**src/rtl/router_input_channel.sv**
```systemverilog
// router_input_channel: two-VC ingress buffer with XY route/hop decrement at write; ports clk/reset, polarity, si/di/ri link side, out_valid/out_port/out_data/out_grant crossbar side, err sticky, flit_cnt accepted count
module router_input_channel #(
  parameter int CNT_WIDTH = 16
) (
  input  logic                 clk,
  input  logic                 reset,
  input  logic                 polarity,
  input  logic                 si,
  input  logic [63:0]          di,
  output logic                 ri,
  output logic                 out_valid,
  output logic [2:0]           out_port,
  output logic [63:0]          out_data,
  input  logic                 out_grant,
  output logic                 err,
  output logic [CNT_WIDTH-1:0] flit_cnt
);
  logic        valid [2];
  logic [63:0] data [2];
  logic [2:0]  port [2];
  logic        w, r, acc, viol, consume;
  logic [3:0]  hx, hy;
  logic [2:0]  rport;
  logic [63:0] rdata;
  always_comb begin
    w = ~polarity;
    r = polarity;
    hx = di[55:52];
    hy = di[51:48];
    ri = !reset && !valid[w];
    acc = si && ri && di != '0 && di[63] == w;
    viol = si && (!ri || di == '0 || di[63] != w);
    consume = valid[r] && out_grant;
    rport = hx != '0 ? {2'b00, di[62]} : hy != '0 ? {2'b01, di[61]} : 3'd4;
    rdata = hx != '0 ? {di[63:56], hx - 4'd1, di[51:0]} :
            hy != '0 ? {di[63:52], hy - 4'd1, di[47:0]} : di;
    out_valid = valid[r];
    out_data = data[r];
    out_port = port[r];
  end
  always_ff @(posedge clk) begin
    if (reset) begin
      for (int i = 0; i < 2; i++) begin
        valid[i] <= 1'b0;
        data[i] <= '0;
        port[i] <= '0;
      end
      err <= 1'b0;
      flit_cnt <= '0;
    end else begin
      if (consume) begin
        valid[r] <= 1'b0;
        data[r] <= '0;
        port[r] <= '0;
      end
      if (acc) begin
        valid[w] <= 1'b1;
        data[w] <= rdata;
        port[w] <= rport;
        flit_cnt <= flit_cnt + CNT_WIDTH'(1);
      end
      if (viol) err <= 1'b1;
    end
  end
endmodule

```
**config.mk**
```make
export PLATFORM = asap7
export DESIGN_NAME = router_input_channel
export DESIGN_NICKNAME = d
export VERILOG_FILES = /design/src/rtl/router_input_channel.sv
export SDC_FILE = /design/constraint.sdc
export NUM_CORES = 1
export LEC_CHECK = 0
export BUFFER_PORTS_ARGS = -buffer_cell BUFx2_ASAP7_75t_R
export CORE_AREA = 1 1 15 15.2
export CORNER = WC
export CTS_CLUSTER_DIAMETER = 15
export CTS_CLUSTER_SIZE = 16
export DETAILED_ROUTE_END_ITERATION = 7
export DIE_AREA = 0 0 16 16.2
export PLACE_DENSITY = 0.89
export SYNTH_ARGS = -nofsm -noshare
export SYNTH_HDL_FRONTEND = slang
export SYNTH_SLANG_ARGS = --single-unit
```
**constraint.sdc**
```tcl
# times in ps, capacitances in fF
create_clock -name clk -period 545 [get_ports clk]
set_clock_uncertainty 15 [all_clocks]
set_input_delay 54.5 -clock clk [delete_from_list [all_inputs] [get_ports clk]]
set_output_delay 54.5 -clock clk [all_outputs]
set_load 0.5 [all_outputs]
```
**asap7_excerpts/config.mk**
```make
# Excerpt of asap7/config.mk
# A value set with ?= is a default, which the design's own settings replace.
export DONT_USE_CELLS          = *x1p*_ASAP7* *xp*_ASAP7*
export DONT_USE_CELLS          += SDF* ICG*
export PLACE_DENSITY ?= 0.60
export MIN_ROUTING_LAYER       ?= M2
export MIN_CLK_ROUTING_LAYER   ?= M4
export MAX_ROUTING_LAYER       ?= M7
```
**asap7_excerpts/tech.lef**
```lef
# Excerpt of asap7/lef/asap7_tech_1x_201209.lef
LAYER M2
  TYPE ROUTING ;
  DIRECTION HORIZONTAL ;
  WIDTH 0.018 ;
  PITCH 0.045 0.036 ;
END M2
LAYER M3
  TYPE ROUTING ;
  DIRECTION VERTICAL ;
  PITCH 0.036 ;
  WIDTH 0.018 ;
END M3
LAYER M4
  TYPE ROUTING ;
  DIRECTION HORIZONTAL ;
  PITCH 0.048 ;
  WIDTH 0.024 ;
END M4
LAYER M5
  TYPE ROUTING ;
  DIRECTION VERTICAL ;
  PITCH 0.048 ;
  WIDTH 0.024 ;
END M5
LAYER M6
  TYPE ROUTING ;
  DIRECTION HORIZONTAL ;
  PITCH 0.064 ;
  WIDTH 0.032 ;
END M6
LAYER M7
  TYPE ROUTING ;
  DIRECTION VERTICAL ;
  PITCH 0.064 ;
  WIDTH 0.032 ;
  TYPE ROUTING ;
  DIRECTION VERTICAL ;
END M7
# Excerpt of asap7/lef/asap7sc7p5t_28_R_1x_220121a.lef
SITE asap7sc7p5t
  CLASS CORE ;
  SIZE 0.054 BY 0.270 ;
END asap7sc7p5t
```
**asap7_excerpts/setRC.tcl**
```tcl
# Excerpt of asap7/setRC.tcl
# kohm/um and fF/um, for estimates until the routed wires are extracted.
set_layer_rc -layer M2 -resistance 4.62311E-02 -capacitance 1.84542E-01
set_layer_rc -layer M3 -resistance 3.63251E-02 -capacitance 1.53955E-01
set_layer_rc -layer M4 -resistance 2.03083E-02 -capacitance 1.89434E-01
set_layer_rc -layer M5 -resistance 1.93005E-02 -capacitance 1.71593E-01
set_layer_rc -layer M6 -resistance 1.18619E-02 -capacitance 1.76146E-01
set_layer_rc -layer M7 -resistance 1.25311E-02 -capacitance 1.47030E-01
set_wire_rc -signal -resistance 3.23151E-02 -capacitance 1.73323E-01
set_wire_rc -clock -resistance 5.13971E-02 -capacitance 1.44549E-01
```
**asap7_excerpts/cells.lib**
```liberty
/* Parts of the Liberty data used for synthesis and timing (excerpt, values as in the source). It
   holds, for a selection of cell families, the type with the most instances after synthesis of the
   first run. It also covers part of the worst setup path after synthesis of the first run. Delay
   tables are given for some arcs of that path, cut to the rows and columns near its slews and
   loads. Where several tables fit an arc's edges, the slowest sets its delay; tables that set no
   delay on this path are left out. Units and nominal conditions, the same in each file, are given
   once. Other cells, attributes and tables are omitted. */
/* asap7/lib/NLDM/asap7sc7p5t_AO_RVT_SS_nldm_211120.lib.gz */
library (asap7sc7p5t_AO_RVT_SS_nldm_211120) {
  delay_model : table_lookup;
  capacitive_load_unit (1,ff);
  leakage_power_unit : "1pW";
  time_unit : "1ps";
  voltage_unit : "1V";
  nom_temperature : 100;
  nom_voltage : 0.63;
  operating_conditions (PVT_0P63V_100C) {
    process : 1;
    temperature : 100;
    voltage : 0.63;
  }
  cell (AO21x1_ASAP7_75t_R) {
    area : 0.08748;
    leakage_power () {
      value : 1595.57;
    }
    pin (Y) {
      direction : output;
      function : "(A1 * A2) + (B)";
      max_capacitance : 46.08;
    }
    pin (A1) {
      direction : input;
      capacitance : 0.514506;
      rise_capacitance : 0.514506;
      fall_capacitance : 0.50706;
    }
    pin (A2) {
      direction : input;
      capacitance : 0.528252;
      rise_capacitance : 0.528014;
      fall_capacitance : 0.528252;
    }
    pin (B) {
      direction : input;
      capacitance : 0.529141;
      rise_capacitance : 0.525341;
      fall_capacitance : 0.529141;
    }
  }
}
/* asap7/lib/NLDM/asap7sc7p5t_OA_RVT_SS_nldm_211120.lib.gz */
library (asap7sc7p5t_OA_RVT_SS_nldm_211120) {
  lu_table_template (delay_template_7x7_x1) {
    variable_1 : input_net_transition;
    variable_2 : total_output_net_capacitance;
  }
  cell (OA211x2_ASAP7_75t_R) {
    area : 0.11664;
    pin (Y) {
      direction : output;
      function : "(A1 * B * C) + (A2 * B * C)";
      max_capacitance : 92.16;
      timing () {
        related_pin : "B";
        timing_sense : positive_unate;
        timing_type : combinational;
        when : "(A1 * !A2 * C)";
        cell_rise (delay_template_7x7_x1) {
          index_1 ("10, 20");
          index_2 ("1.44, 2.88, 5.76");
          values ( \
            "40.259, 46.7814, 57.7156", \
            "42.9015, 49.4173, 60.3467" \
          );
        }
      }
    }
    pin (A1) {
      direction : input;
      capacitance : 0.452518;
      rise_capacitance : 0.450054;
      fall_capacitance : 0.452518;
    }
    pin (A2) {
      direction : input;
      capacitance : 0.481403;
      rise_capacitance : 0.481403;
      fall_capacitance : 0.480953;
    }
    pin (B) {
      direction : input;
      capacitance : 0.364942;
      rise_capacitance : 0.364942;
      fall_capacitance : 0.359935;
    }
    pin (C) {
      direction : input;
      capacitance : 0.375156;
      rise_capacitance : 0.375156;
      fall_capacitance : 0.368269;
    }
  }
}
/* asap7/lib/NLDM/asap7sc7p5t_SEQ_RVT_SS_nldm_220123.lib */
library (asap7sc7p5t_SEQ_RVT_SS_nldm_220123) {
  lu_table_template (delay_template_7x7) {
    variable_1 : input_net_transition;
    variable_2 : total_output_net_capacitance;
  }
  cell (DFFHQNx1_ASAP7_75t_R) {
    area : 0.2916;
    leakage_power () {
      value : 3148.24;
    }
    pin (QN) {
      direction : output;
      function : "IQN";
      max_capacitance : 46.08;
      timing () {
        related_pin : "CLK";
        timing_sense : non_unate;
        timing_type : rising_edge;
        cell_fall (delay_template_7x7) {
          index_1 ("5, 10");
          index_2 ("1.44, 2.88, 5.76");
          values ( \
            "77.2515, 90.3294, 109.369", \
            "79.0601, 92.1511, 111.196" \
          );
        }
      }
    }
    pin (CLK) {
      direction : input;
      capacitance : 0.446638;
      rise_capacitance : 0.446567;
      fall_capacitance : 0.446638;
    }
    pin (D) {
      direction : input;
      capacitance : 0.524726;
      rise_capacitance : 0.524726;
      fall_capacitance : 0.518657;
    }
    ff (IQN,IQNN) {
      clocked_on : "CLK";
      next_state : "!D";
    }
  }
}
/* asap7/lib/NLDM/asap7sc7p5t_SIMPLE_RVT_SS_nldm_211120.lib.gz */
library (asap7sc7p5t_SIMPLE_RVT_SS_nldm_211120) {
  lu_table_template (delay_template_7x7_x1) {
    variable_1 : input_net_transition;
    variable_2 : total_output_net_capacitance;
  }
  cell (AND3x1_ASAP7_75t_R) {
    area : 0.08748;
    leakage_power () {
      value : 1507.8;
    }
    pin (Y) {
      direction : output;
      function : "(A * B * C)";
      max_capacitance : 46.08;
    }
    pin (A) {
      direction : input;
      capacitance : 0.548668;
      rise_capacitance : 0.547046;
      fall_capacitance : 0.548668;
    }
    pin (B) {
      direction : input;
      capacitance : 0.511133;
      rise_capacitance : 0.511133;
      fall_capacitance : 0.501984;
    }
    pin (C) {
      direction : input;
      capacitance : 0.510343;
      rise_capacitance : 0.510343;
      fall_capacitance : 0.499426;
    }
  }
  cell (NOR3x1_ASAP7_75t_R) {
    area : 0.16038;
    pin (Y) {
      direction : output;
      function : "(!A * !B * !C)";
      max_capacitance : 46.08;
      timing () {
        related_pin : "C";
        timing_sense : negative_unate;
        timing_type : combinational;
        cell_rise (delay_template_7x7_x1) {
          index_1 ("40, 80, 160");
          index_2 ("1.44, 2.88, 5.76");
          values ( \
            "30.6285, 40.1419, 58.655", \
            "35.5174, 46.3672, 66.1259", \
            "40.4881, 53.5476, 76.5994" \
          );
        }
      }
    }
    pin (A) {
      direction : input;
      capacitance : 1.23665;
      rise_capacitance : 1.23665;
      fall_capacitance : 1.23195;
    }
    pin (B) {
      direction : input;
      capacitance : 1.19875;
      rise_capacitance : 1.16281;
      fall_capacitance : 1.19875;
    }
    pin (C) {
      direction : input;
      capacitance : 1.15363;
      rise_capacitance : 1.11065;
      fall_capacitance : 1.15363;
    }
  }
  cell (OR4x1_ASAP7_75t_R) {
    area : 0.10206;
    pin (Y) {
      direction : output;
      function : "(A) + (B) + (C) + (D)";
      max_capacitance : 46.08;
      timing () {
        related_pin : "D";
        timing_sense : positive_unate;
        timing_type : combinational;
        cell_fall (delay_template_7x7_x1) {
          index_1 ("20, 40, 80");
          index_2 ("0.72, 1.44, 2.88, 5.76");
          values ( \
            "59.705, 66.0229, 76.118, 92.8381", \
            "62.8918, 69.2171, 79.3043, 96.0238", \
            "68.3739, 74.7798, 84.9038, 101.72" \
          );
        }
      }
    }
    pin (A) {
      direction : input;
      capacitance : 0.553988;
      rise_capacitance : 0.553988;
      fall_capacitance : 0.55117;
    }
    pin (B) {
      direction : input;
      capacitance : 0.50988;
      rise_capacitance : 0.503481;
      fall_capacitance : 0.50988;
    }
    pin (C) {
      direction : input;
      capacitance : 0.505853;
      rise_capacitance : 0.497947;
      fall_capacitance : 0.505853;
    }
    pin (D) {
      direction : input;
      capacitance : 0.524946;
      rise_capacitance : 0.515291;
      fall_capacitance : 0.524946;
    }
  }
}
```
# Yosys cells after proc, flatten, opt, wreduce, memory -nomap -nowiden
# Memory sizes are Yosys's and may differ from the RTL's.
# Cells that the tools add are included.
[classes]
add_sub_neg = 3
multipliers = 0
n_div = 0
n_lt_le_gt_ge = 0
eq_ne = 2
shift = 0
mux = 30
bitwise = 1
reduce_logical = 21
[ops]
columns = ["operator", "n"]
rows = [
  ["64-bit two-way mux", 2],
  ["64-bit OR reduction", 2],
  ["64-bit logical NOT", 1],
  ["64-bit nonzero test", 1],
  ["56-bit two-way mux", 1],
  ["52-bit two-way mux", 1],
  ["1-bit two-way mux", 22],
  ["16-bit by 1-bit adder with 16-bit output (second input constant)", 1],
  ["3-bit two-way mux", 4],
  ["4-bit nonzero test", 2],
  ["4-bit by 1-bit subtractor with 4-bit output (second input constant)", 2],
  ["1-bit logical AND", 6],
  ["3-bit OR reduction", 2],
  ["1-bit logical NOT", 3],
  ["1-bit logical OR", 2],
  ["1-bit OR reduction", 2],
  ["1-bit equality test", 1],
  ["1-bit != test", 1],
  ["1-bit NOT", 1],
]
[totals]
ff_bits = 17
latch_bits = 0
ram_bits = 136
romBits = 0
input_bits = 69
out_inout_bits = 86
elab_cells = 62
n_memories = 3
[mem_list]
columns = ["memory", "depth", "width", "rd", "rd_ports_with_merged_regs", "wr", "line", "rtl"]
rows = [
  ["data", 2, 64, 1, 0, 2, "19", "logic [63:0] data [2];"],
  ["port", 2, 3, 1, 0, 2, "20", "logic [2:0] port [2];"],
  ["valid", 2, 1, 2, 0, 2, "18", "logic valid [2];"],
]

# Logic depth before layout (Yosys ltp)
# Gate-level depths: netlist of the first run.
# An unclocked memory read counts as a cell.
[depth]
depth_word = 12
depth_mapped = 9
mapped_depth_nobuf = 6

# Least setup slack after synthesis of the first run
# OpenSTA, ideal clock, no wires.
[synth_path]
kind = "register to register"
start = "reg flit_cnt[3]"
end = "reg flit_cnt[14]"
setup_ps = 27.3
t_arrival_ps = 459.2
required_ps = 502.7
setup_slack_ps = 43.5
path_stages_with_launch = 8
n_path_buf = 1
path_cell_list = "DFFHQNx1 -> OR5x1 -> OR4x1 -> OR4x1 -> NOR3x1 -> AO31x2 -> OA211x2 -> BUFx3"
[synth_via]
elab_chain_cells = 1
[synth_lines]
columns = ["item", "line", "rtl"]
rows = [
  ["from (decl)", "16", "output logic [CNT_WIDTH-1:0] flit_cnt"],
  ["from (signal assigned)", "60", "flit_cnt <= flit_cnt + CNT_WIDTH'(1);"],
  ["16-bit by 1-bit adder with 16-bit output", "60", ""],
]
# No other way between the ends.
# A chain may end at the register's enable or synchronous reset.

# Worst setup path in the final report of the first run
[layout_path]
start = "reg flit_cnt[3]"
end = "reg flit_cnt[15]"
# The elaborated chain is that of the path after synthesis.

# Cells and area after synthesis of the first run, for the excerpt's cell types
[synth_cell_usage]
columns = ["cell_type", "n", "total_area_um2"]
rows = [
  ["DFFHQNx1", 153, 44.615],
  ["AO21x1", 146, 12.772],
  ["AND3x1", 137, 11.985],
  ["OR4x1", 16, 1.633],
  ["NOR3x1", 2, 0.321],
  ["OA211x2", 2, 0.233],
  ["other types (23)", 463, 37.864],
  ["total", 919, 109.423],
]

# Slew, load and delay along the worst setup path after synthesis of the first run
# OpenSTA, ideal clock, no wires.
[synth_path_start]
kind = "register to register"
launch_clk_at_ps = 0.0
[synth_path_arcs]
columns = ["cell_type", "arc", "edges", "in_slew_ps", "load_cap_fF", "cell_delay_ps", "out_arrival_ps"]
rows = [
  ["DFFHQNx1", "CLK -> QN", "rise -> fall", 0.0, 1.95, 80.1, 80.1],
  ["OR5x1", "D -> Y", "fall -> fall", 45.4, 1.48, 84.1, 164.2],
  ["OR4x1", "D -> Y", "fall -> fall", 34.8, 2.06, 72.7, 236.9],
  ["OR4x1", "D -> Y", "fall -> fall", 36.3, 3.19, 80.5, 317.4],
  ["NOR3x1", "C -> Y", "fall -> rise", 47.2, 3.26, 43.8, 361.1],
  ["AO31x2", "A3 -> Y", "rise -> rise", 65.7, 0.36, 37.1, 398.3],
  ["OA211x2", "B -> Y", "rise -> rise", 13.7, 0.59, 37.4, 435.7],
  ["BUFx3", "A -> Y", "rise -> rise", 16.8, 0.52, 23.6, 459.2],
]
[synth_path_end]
t_arrival_ps = 459.2
required_ps = 502.7
setup_slack_ps = 43.5

==> results of run 1 <==
[synthesized netlist by cell type]
master,instances,area share (%)
AND2x2,8,0.64
AND3x1,137,11
AND3x2,7,0.65
AND4x1,4,0.37
AO21x1,146,12
AO22x1,1,0.12
AO31x2,1,0.21
AO32x1,2,0.21
AOI211x1,1,0.16
AOI21x1,5,0.53
BUFx2,66,4.4
BUFx3,4,0.32
BUFx4f,2,0.21
BUFx6f,3,0.40
DFFHQNx1,153,41
INVx1,97,3.9
NAND2x1,82,6.6
NAND2x2,1,0.13
NOR2x1,79,6.3
NOR3x1,2,0.29
OA211x2,2,0.21
OA21x2,72,6.7
OA31x2,1,0.20
OAI21x1,5,0.53
OR2x2,3,0.24
OR3x1,10,0.80
OR4x1,16,1.5
OR5x1,8,0.85
XNOR2x2,1,0.15
[state kept, by name, summed over array words and instances, names as in the netlist]
signal    cells
data        128
err           1
flit_cnt     16
port          6
valid         2
[power by group]
part           leakage [nW]  switching, mW  total, mW  internal [mW]
logic                  1220         0.0432     0.0903         0.0459
registers               393        0.00470      0.279          0.274
clock network           103         0.0972      0.241          0.144
total                  1710          0.145      0.610          0.464
[cell families (layout without fill, tap and decap cells)]
group                  Yosys count  count (layout)
AO/OA/AOI/OAI                  236             236
XOR/XNOR                         1               1
buffers and inverters          172             447
flip-flops                     153             153
AND/OR/NAND/NOR                357             357
[metal layers]
metal,GRT usage [%],part of all wire (%),up-vias
M7,0,0,-
M6,0,0,0
M5,3.55,3.3,0
M4,3.57,13,105
M3,24.8,50,775
M2,26.9,34,4794
M1,-,-,3588
[final timing paths]
| path | startpoint | endpoint | slack, ps |
|---|---|---|---|
| worst min-delay path | di[38] | data[1][38] | 6 |
| worst min register to register | data[1][63] | data[1][63] | 66 |
| worst max-delay path | flit_cnt[3] | flit_cnt[15] | 23 |
| worst max register to register | flit_cnt[3] | flit_cnt[15] | 23 |
[cell usage in the layout (no fill, tap or decap), types with 7 or more instances in the layout]
cell type	Yosys	routed
BUFx2	66	307
DFFHQNx1	153	153
AO21x1	146	146
AND3x1	137	137
INVx1	97	96
NAND2x1	82	82
NOR2x1	79	79
OA21x2	72	72
BUFx10	0	22
OR4x1	16	16
OR3x1	10	10
AND2x2	8	8
OR5x1	8	8
AND3x2	7	7
BUFx3	4	7
[worst min-delay path, delay by kind of cell]
| kind | cells | cell delay, ps |
|---|---|---|
| compound gates | 1 | 30 |
| buf+inv | 3 | 80 |
[cell type report]
| cell class | count | area share (%) |
|---|---|---|
| tap | 104 | 2.23 |
| inverter | 97 | 3.16 |
| clock buffer | 26 | 3.55 |
| sequential | 153 | 32.9 |
| clock inverter | 4 | 0.236 |
| timing repair buffer | 320 | 17.6 |
| multi-input combinational | 594 | 40.3 |
[stage by stage]
| stage | utilization [%] | area, µm² |
|---|---|---|
| detailed placement | 61.6 | 120 |
| global placement | 61.6 | 120 |
| global route | 69.4 | 136 |
| CTS | 69.0 | 135 |
| finish | 69.4 | 136 |
| floorplan | - | 109 |
[repair_timing]
action / CTS / global route
hold buffers: 130 / 9
endpoints found under the hold margin: 128 / 9
endpoints found under the setup margin: 0 / 0
==> out/results.txt, run 1 <==
1st-pass router iterations - 4
Leak - 1710 nW
worst hold margin - 5.99 ps
minimum clock period - 522 ps
critical path type - flop to flop
Root Buffer - BUFx4
Slew headroom - 28.5%
post-CTS setup buffers - 0
row count - 52
Port-buffer cells - 154
RSZ-0062 raised after global routing - no
remaining global-route overflow - 0
Synth cell types - 29
worst-skew pair later-pin latency - 123 ps
# IOs - 155
filler instances - 932
critical path endpoint category - flop
data required time of the worst path - 646 ps
Reg area - 44.6 µm²
clk sinks - 153
simple-gate portion of the synthesized area - 29.3%
Vias per Instance - 7.14
Routed M2 length - 898 µm
Top delay family on crit path - simple AND/OR/NAND/NOR gates
Iteration-0 DRC Markers - 242
layout cell share with drive strength beyond 1 - 37.4%
largest family of logic cells by synthesized area - simple AND/OR/NAND/NOR gates
Die X - 16 µm
CP Cell Sequence - OR5x1 > OR4x1 > OR4x1 > OR4x1 > OA211x2 > AO21x1
Worst Path Arrival - 623 ps
HPWL Detailed - 1600 µm
GRT Overall Usage - 12.1%
Worst setup SP type - flop
die height - 16.2 µm
die area - 259 µm²
final hold vios - 0
synthesis-stage register bit count - 153
max frequency - 1910 MHz
most used cell, CP - OR4x1
fin crit share - 95.9%
R2R depth - 6
mean area per synthesized cell - 0.119 µm²
core footprint - 196 µm²
Vias - 9262
setup TNS - 0 ps
Post-Syn Nets - 988
clock slew at reported path FFs - 23 ps
Cell Pwr Density - 4500 nW/µm²
routed wl M4 - 332 µm
first-pass GRT wire length - 4120 µm
status - finished, final reports clean
P&R area growth vs syn - 24.0%
maximum root-to-sink buffer count - 2
Resize count post-CTS - 0
antenna cells - 0
drt drc - 0
DRT antenna net count - 0
pre-CTS setup slack - 16.6 ps
vias in the first global route - 8575
final worst slack - 22.6 ps
Least-Margin Pin Slew - 229 ps
wire per inst - 2.01 µm
final std cells w/o fill - 1298
slowest CP cell - DFFHQNx1
Initial Utilization - 55.9%
Post-Syn Instances - 919
Power, Total - 610 µW
max_cap viols - 0
Setup-failing EPs final - 0
maximum net fanout on the critical path - 4
sequential share of the synthesized area - 40.8%
post-synthesis compound-gate area fraction - 20.6%
Multi-input gate area - 54.7 µm²
M3 wire len - 1290 µm
YS warnings - 1
pin count of the biggest net entering global routing - 73
CTS tree - built
VDD IR max - 1.57 mV
Layout Nets - 1252
area of the mapped netlist - 109 µm²
placed cells - 1129
XOR/XNOR Fraction of Synth Area - 0.147%
Crit path largest cell delay - 92 ps
CP bufs+invs - 0
Hold Path Depth - 4
Slew Limit Fails - 0
Placer Congestion - 0.551
CP Depth - 6
Num CTS Buffers - 17
final WL - 2610 µm
CTS H-tree lvls - 4
Hold WC Path Type - primary input to flop
post-synthesis adder-cell area fraction - 0%
Note: power is estimated with default switching activity, not from simulation.
==> run 2, diff against run 1 <==
==> config.mk (replaced) <==
export PLATFORM = asap7
export DESIGN_NAME = router_input_channel
export DESIGN_NICKNAME = d
export VERILOG_FILES = /design/src/rtl/router_input_channel.sv
export SDC_FILE = /design/constraint.sdc
export NUM_CORES = 1
export LEC_CHECK = 0
export ABC_CLOCK_PERIOD_IN_PS = 545
export BUFFER_PORTS_ARGS = -buffer_cell BUFx2_ASAP7_75t_R
export CELL_PAD_IN_SITES_DETAIL_PLACEMENT = 2
export CELL_PAD_IN_SITES_GLOBAL_PLACEMENT = 2
export CORE_AREA = 1 1 18.6 18.8
export CORNER = WC
export CTS_CLUSTER_DIAMETER = 15
export CTS_CLUSTER_SIZE = 16
export DETAILED_ROUTE_END_ITERATION = 7
export DIE_AREA = 0 0 19.6 19.8
export PLACE_DENSITY = 0.9
export SLEW_MARGIN = 40
export SYNTH_ARGS = -nofsm -noshare
export SYNTH_HDL_FRONTEND = slang
export SYNTH_SLANG_ARGS = --single-unit
==> run 2 against run 1 <==
Sequential cell count stayed put. Sequential share of layout area is 1.4 points lower. Maximum frequency is 2.6% lower. Hold slack better by 1.3 ps. Via count is 2.7% higher. Cell area is 4.6% higher. Non-clock buffer count is 32 higher. Critical endpoint unchanged. Highest routed layer unchanged.
==> out/results.txt, run 2 (synthesis results as in run 1) <==
Worst Path Arrival - 639 ps
Hold WC Path Type - primary input to flop
GRT Overall Usage - 11.0%
critical path type - flop to flop
most used cell, CP - OR4x1
commonest non-fill, non-tap cells in the layout - BUFx2 (323), DFFHQNx1 (153), AO21x1 (146)
leading cell type in the layout, fill and taps excluded - BUFx2
final WL - 3540 µm
data required time of the worst path - 647 ps
leading registers by flop count - data x128, flit_cnt x16, port x6
Port-buffer cells - 154
CP startpoint - flit_cnt[3]
CTS tree - built
Iteration-0 DRC Markers - 176
Worst Hold Endpoint - data[1][45]
Root Buffer - BUFx4
CP bufs+invs - 0
worst-skew pair later-pin latency - 126 ps
# IOs - 155
clk sinks - 153
Least-Margin Pin Slew - 183 ps
RSZ-0062 raised after global routing - no
Resize count post-CTS - 0
CP Cell Sequence - OR5x1 > OR4x1 > OR4x1 > OR4x1 > OA211x2 > AO21x1
first-pass GRT wire length - 5340 µm
1st-pass router iterations - 4
minimum clock period - 536 ps
Slew headroom - 42.8%
antenna cells - 0
core footprint - 308 µm²
Layout Nets - 1284
Setup-failing EPs final - 0
maximum root-to-sink buffer count - 2
Cell Pwr Density - 4630 nW/µm²
critical path endpoint category - flop
Num CTS Buffers - 17
largest register by flop count - data
HPWL Detailed - 2020 µm
wire per inst - 2.61 µm
layout cell share with drive strength beyond 1 - 39.2%
Leak - 1840 nW
row count - 65
slowest CP cell - DFFHQNx1
worst reg2reg endpoint - flit_cnt[15]
Placer Congestion - 0.550
drt drc - 0
R2R depth - 6
CTS H-tree lvls - 4
Util after Layout - 46.1%
hold_sp - di[45]
Vias - 9510
die area - 388 µm²
max_cap viols - 0
DRT antenna net count - 0
remaining global-route overflow - 0
VDD IR max - 1.86 mV
max frequency - 1860 MHz
Worst setup SP type - flop
status - finished, final reports clean
Initial Utilization - 35.5%
final hold vios - 0
setup TNS - 0 ps
clock slew at reported path FFs - 26 ps
P&R area growth vs syn - 29.7%
die height - 19.8 µm
Top delay family on crit path - simple AND/OR/NAND/NOR gates
Slew Limit Fails - 0
pin count of the biggest net entering global routing - 59
Hold Path Depth - 4
Die X - 19.6 µm
Vias per Instance - 7.00
maximum net fanout on the critical path - 4
Crit path largest cell delay - 93 ps
Reg2Reg Setup Slack - 9 ps
vias in the first global route - 9668
fin crit share - 98.4%
RR Startpoint - flit_cnt[3]
filler instances - 2081
number of flip-flops under the largest register name - 128
[run 2: changes by cell type in the layout (fill, tap and decap cells not counted), moves of 2 or more]
cell,before,now
INVx6,0,4
BUFx6f,3,12
CKINVDCx5p33,0,2
BUFx4,1,3
BUFx12,0,4
BUFx10,22,18
BUFx24,0,3
BUFx2,307,323
BUFx5,6,3
[run 2: metal layers]
layer / track usage [%] / vias to the layer above / wire, µm
M1: - / 3654 / -
M2: 23.1 / 5314 / 1340
M3: 24.4 / 432 / 1840
M4: 2.69 / 110 / 249
M5: 2.81 / 0 / 114
M6: 0 / 0 / 0
M7: 0 / - / 0
[run 2: repair_timing]
item	in CTS	in global routing
hold buffers	153	6
endpoints found under the setup margin	0	0
setup buffers	0	0
hold endpoints to repair	127	6
[run 2: power by group]
part           internal [mW]  total [mW]  switching (mW)
clock                  0.163       0.281           0.118
sequential             0.274       0.279         0.00498
combinational         0.0492      0.0974          0.0469
total                  0.486       0.657           0.170
[run 2: worst max path at each step]
| stage | to | slack, ps | cells past startpoint |
|---|---|---|---|
| global route | flit_cnt[15] | 2 | 6 |
| CTS | flit_cnt[15] | 12 | 6 |
| global placement | data[0][63] | 18 | 8 |
| detailed placement | flit_cnt[11] | 13 | 8 |
| floorplan | flit_cnt[14] | 43 | 7 |
| finish | flit_cnt[15] | 9 | 6 |
[run 2: per-stage QoR]
step	hold slack (ps)	area (µm²)	total power, mW	std cells	setup slack (ps)
2_1_floorplan	52.2	109	0.339	919	43.5
3_3_place_gp	64.7	122	0.365	1156	18.2
3_5_place_dp	65.5	122	0.366	1159	13.2
4_1_cts	0.0243	140	0.653	1344	11.6
5_1_grt	0.193	142	0.672	1358	1.92
6_report	7.27	142	0.657	1358	8.52
[run 2: final cells by class]
type / count / area, µm² / area share, %
Multi-Input combinational cell: 594 / 54.7 / 38.6
Sequential cell: 153 / 44.6 / 31.4
Timing Repair Buffer: 352 / 27.8 / 19.6
Clock buffer: 22 / 5.00 / 3.52
Inverter: 97 / 4.29 / 3.02
Tap cell: 130 / 3.79 / 2.67
Clock inverter: 10 / 1.71 / 1.20
[run 2: tightest hold or removal path: stages]
cell,delay [ps]
BUFx2,25
BUFx2,29
BUFx2,29
AO21x1,31
==> run 3, diff against run 2 <==
--- a/config.mk
+++ b/config.mk
@@ -6,16 +6,17 @@
 export NUM_CORES = 1
 export LEC_CHECK = 0
 export ABC_CLOCK_PERIOD_IN_PS = 545
-export BUFFER_PORTS_ARGS = -buffer_cell BUFx2_ASAP7_75t_R
 export CELL_PAD_IN_SITES_DETAIL_PLACEMENT = 2
 export CELL_PAD_IN_SITES_GLOBAL_PLACEMENT = 2
-export CORE_AREA = 1 1 18.6 18.8
+export CORE_AREA = 1 1 17.7 17.9
 export CORNER = WC
 export CTS_CLUSTER_DIAMETER = 15
 export CTS_CLUSTER_SIZE = 16
 export DETAILED_ROUTE_END_ITERATION = 7
-export DIE_AREA = 0 0 19.6 19.8
-export PLACE_DENSITY = 0.9
+export DIE_AREA = 0 0 18.7 18.9
+export DONT_BUFFER_PORTS = 1
+export HOLD_SLACK_MARGIN = 12.0
+export PLACE_DENSITY = 0.89
 export SLEW_MARGIN = 40
 export SYNTH_ARGS = -nofsm -noshare
 export SYNTH_HDL_FRONTEND = slang
==> run 3 against run 2 <==
Global-route usage rose by 1.4 points. Core utilization rose by 3.6 points. Die area fell by 8.9%. Cell count fell by 3.2%. Non-clock buffer count fell by 37. Wire length rose by 13%. Critical path type unchanged. Sequential power barely moved. Setup slack improved by 15 ps. Cell area fell by 2.5%. Combinational power fell by 7.7%. Via count rose by 3.0%.
==> out/results.txt, run 3 (synthesis results as in run 1) <==
number of flip-flops under the largest register name - 128
Least-Margin Pin Slew - 177 ps
Power, Total - 668 µW
Placer Congestion - 0.533
Port-buffer cells - 0
placed cells - 993
R2R depth - 6
Layout Nets - 1247
Setup crit end - flit_cnt[15]
Logic pwr share - 13.5%
fin crit share - 95.7%
switching portion of total power - 23.8%
slowest CP cell - DFFHQNx1
HPWL Detailed - 1850 µm
Initial Utilization - 39.3%
minimum clock period - 522 ps
Iteration-0 DRC Markers - 166
Reg2Reg Setup Slack - 23 ps
antenna cells - 0
drt drc - 0
Hold WC Path Type - primary input to flop
maximum net fanout on the critical path - 4
RSZ-0062 raised after global routing - no
Root Buffer - BUFx4
# IOs - 155
row count - 62
largest register by flop count - data
DRT antenna net count - 0
status - finished, final reports clean
Util after Layout - 49.7%
leading registers by flop count - data x128, flit_cnt x16, port x6
Setup-failing EPs final - 0
worst-skew pair later-pin latency - 127 ps
1st-pass router iterations - 4
commonest non-fill, non-tap cells in the layout - BUFx2 (297), DFFHQNx1 (153), AO21x1 (146)
critical path type - flop to flop
Sw Pwr - 159 µW
worst reg2reg endpoint - flit_cnt[15]
pin count of the biggest net entering global routing - 71
first-pass GRT wire length - 5400 µm
CTS H-tree lvls - 4
RR Startpoint - flit_cnt[2]
critical path endpoint category - flop
Int Pwr - 507 µW
Leak - 1810 nW
final WL - 3990 µm
final hold vios - 0
vias in the first global route - 9181
Slew headroom - 44.6%
Worst Path Arrival - 625 ps
die area - 353 µm²
Num CTS Buffers - 17
Die X - 18.7 µm
leading cell type in the layout, fill and taps excluded - BUFx2
P&R area growth vs syn - 26.5%
post-CTS setup buffers - 0
remaining global-route overflow - 0
VDD IR max - 2.49 mV
Cell Pwr Density - 4820 nW/µm²
max_cap viols - 0
clock slew at reported path FFs - 25 ps
setup TNS - 0 ps
final std cells w/o fill - 1315
layout cell share with drive strength beyond 1 - 37.3%
Slew Limit Fails - 0
die height - 18.9 µm
Vias - 9800
clk sinks - 153
most used cell, CP - OR4x1
share of power burned in registers - 41.8%
core footprint - 278 µm²
Vias per Instance - 7.45
Crit path largest cell delay - 88 ps
CP startpoint - flit_cnt[2]
max frequency - 1920 MHz
maximum root-to-sink buffer count - 2
CP Cell Sequence - OR5x1 > OR4x1 > OR4x1 > OR4x1 > OA211x2 > AO21x1
CTS tree - built
data required time of the worst path - 649 ps
wire per inst - 3.03 µm
GRT Overall Usage - 12.4%
Worst setup SP type - flop
Clock Power Share - 44.7%
==> run 3: area by class of cell <==
type | count | area [µm²]
multi-input combinational | 594 | 54.7
clock buffer | 28 | 6.15
inverter | 97 | 4.29
fill | 1937 | 140
clock inverter | 4 | 0.350
timing repair buffer | 315 | 24.7
sequential | 153 | 44.6
tap | 124 | 3.62
==> run 3: how the worst min path moves through the flow <==
stage	from	end	slack, ps	depth (start not counted)
after CTS	di[49]	data[1][49]	-65	3
after global placement	di[20]	data[1][20]	52	1
after floorplan	di[0]	data[1][0]	52	1
after detailed placement	di[27]	data[1][27]	53	1
after global routing	di[63]	port[1][2]	12	3
final	di[63]	port[1][2]	18	3
==> run 3: per-stage QoR <==
stage | cell area, µm² | worst slack (ps) | hold WS [ps]
3_3_place_gp | 109 | 30.6 | 52.3
2_1_floorplan | 109 | 43.5 | 52.2
4_1_cts | 131 | 19.0 | -65.2
5_1_grt | 138 | 9.82 | 12.1
3_5_place_dp | 110 | 25.1 | 52.6
6_report | 138 | 23.5 | 17.8
==> run 3: power by group through the flow <==
| stage | Sequential (mW) | Clock [mW] | Combinational, mW |
|---|---|---|---|
| floorplan | 0.287 | 0 | 0.0511 |
| global placement | 0.288 | 0 | 0.0540 |
| detailed placement | 0.288 | 0 | 0.0554 |
| CTS | 0.279 | 0.297 | 0.0772 |
| global route | 0.279 | 0.307 | 0.0934 |
| finish | 0.279 | 0.299 | 0.0899 |
==> run 3: routing by layer <==
| metal | GRT usage [%] | wire length [µm] |
|---|---|---|
| M7 | 0 | 0 |
| M6 | 0 | 0 |
| M5 | 3.30 | 179 |
| M4 | 5.02 | 391 |
| M3 | 27.2 | 2070 |
| M2 | 24.5 | 1350 |
==> run 3: repair_timing <==
item,in CTS,in global routing
setup endpoints to repair,0,1
hold buffers,206,80
endpoints found under the hold margin,151,68
==> run 3: worst max-delay path, delay by kind of cell, from the launching register on <==
kind	cells	cell delay, ps
AND/OR/NAND/NOR	4	320
AO/OA/AOI/OAI	2	89
flip-flops	1	88
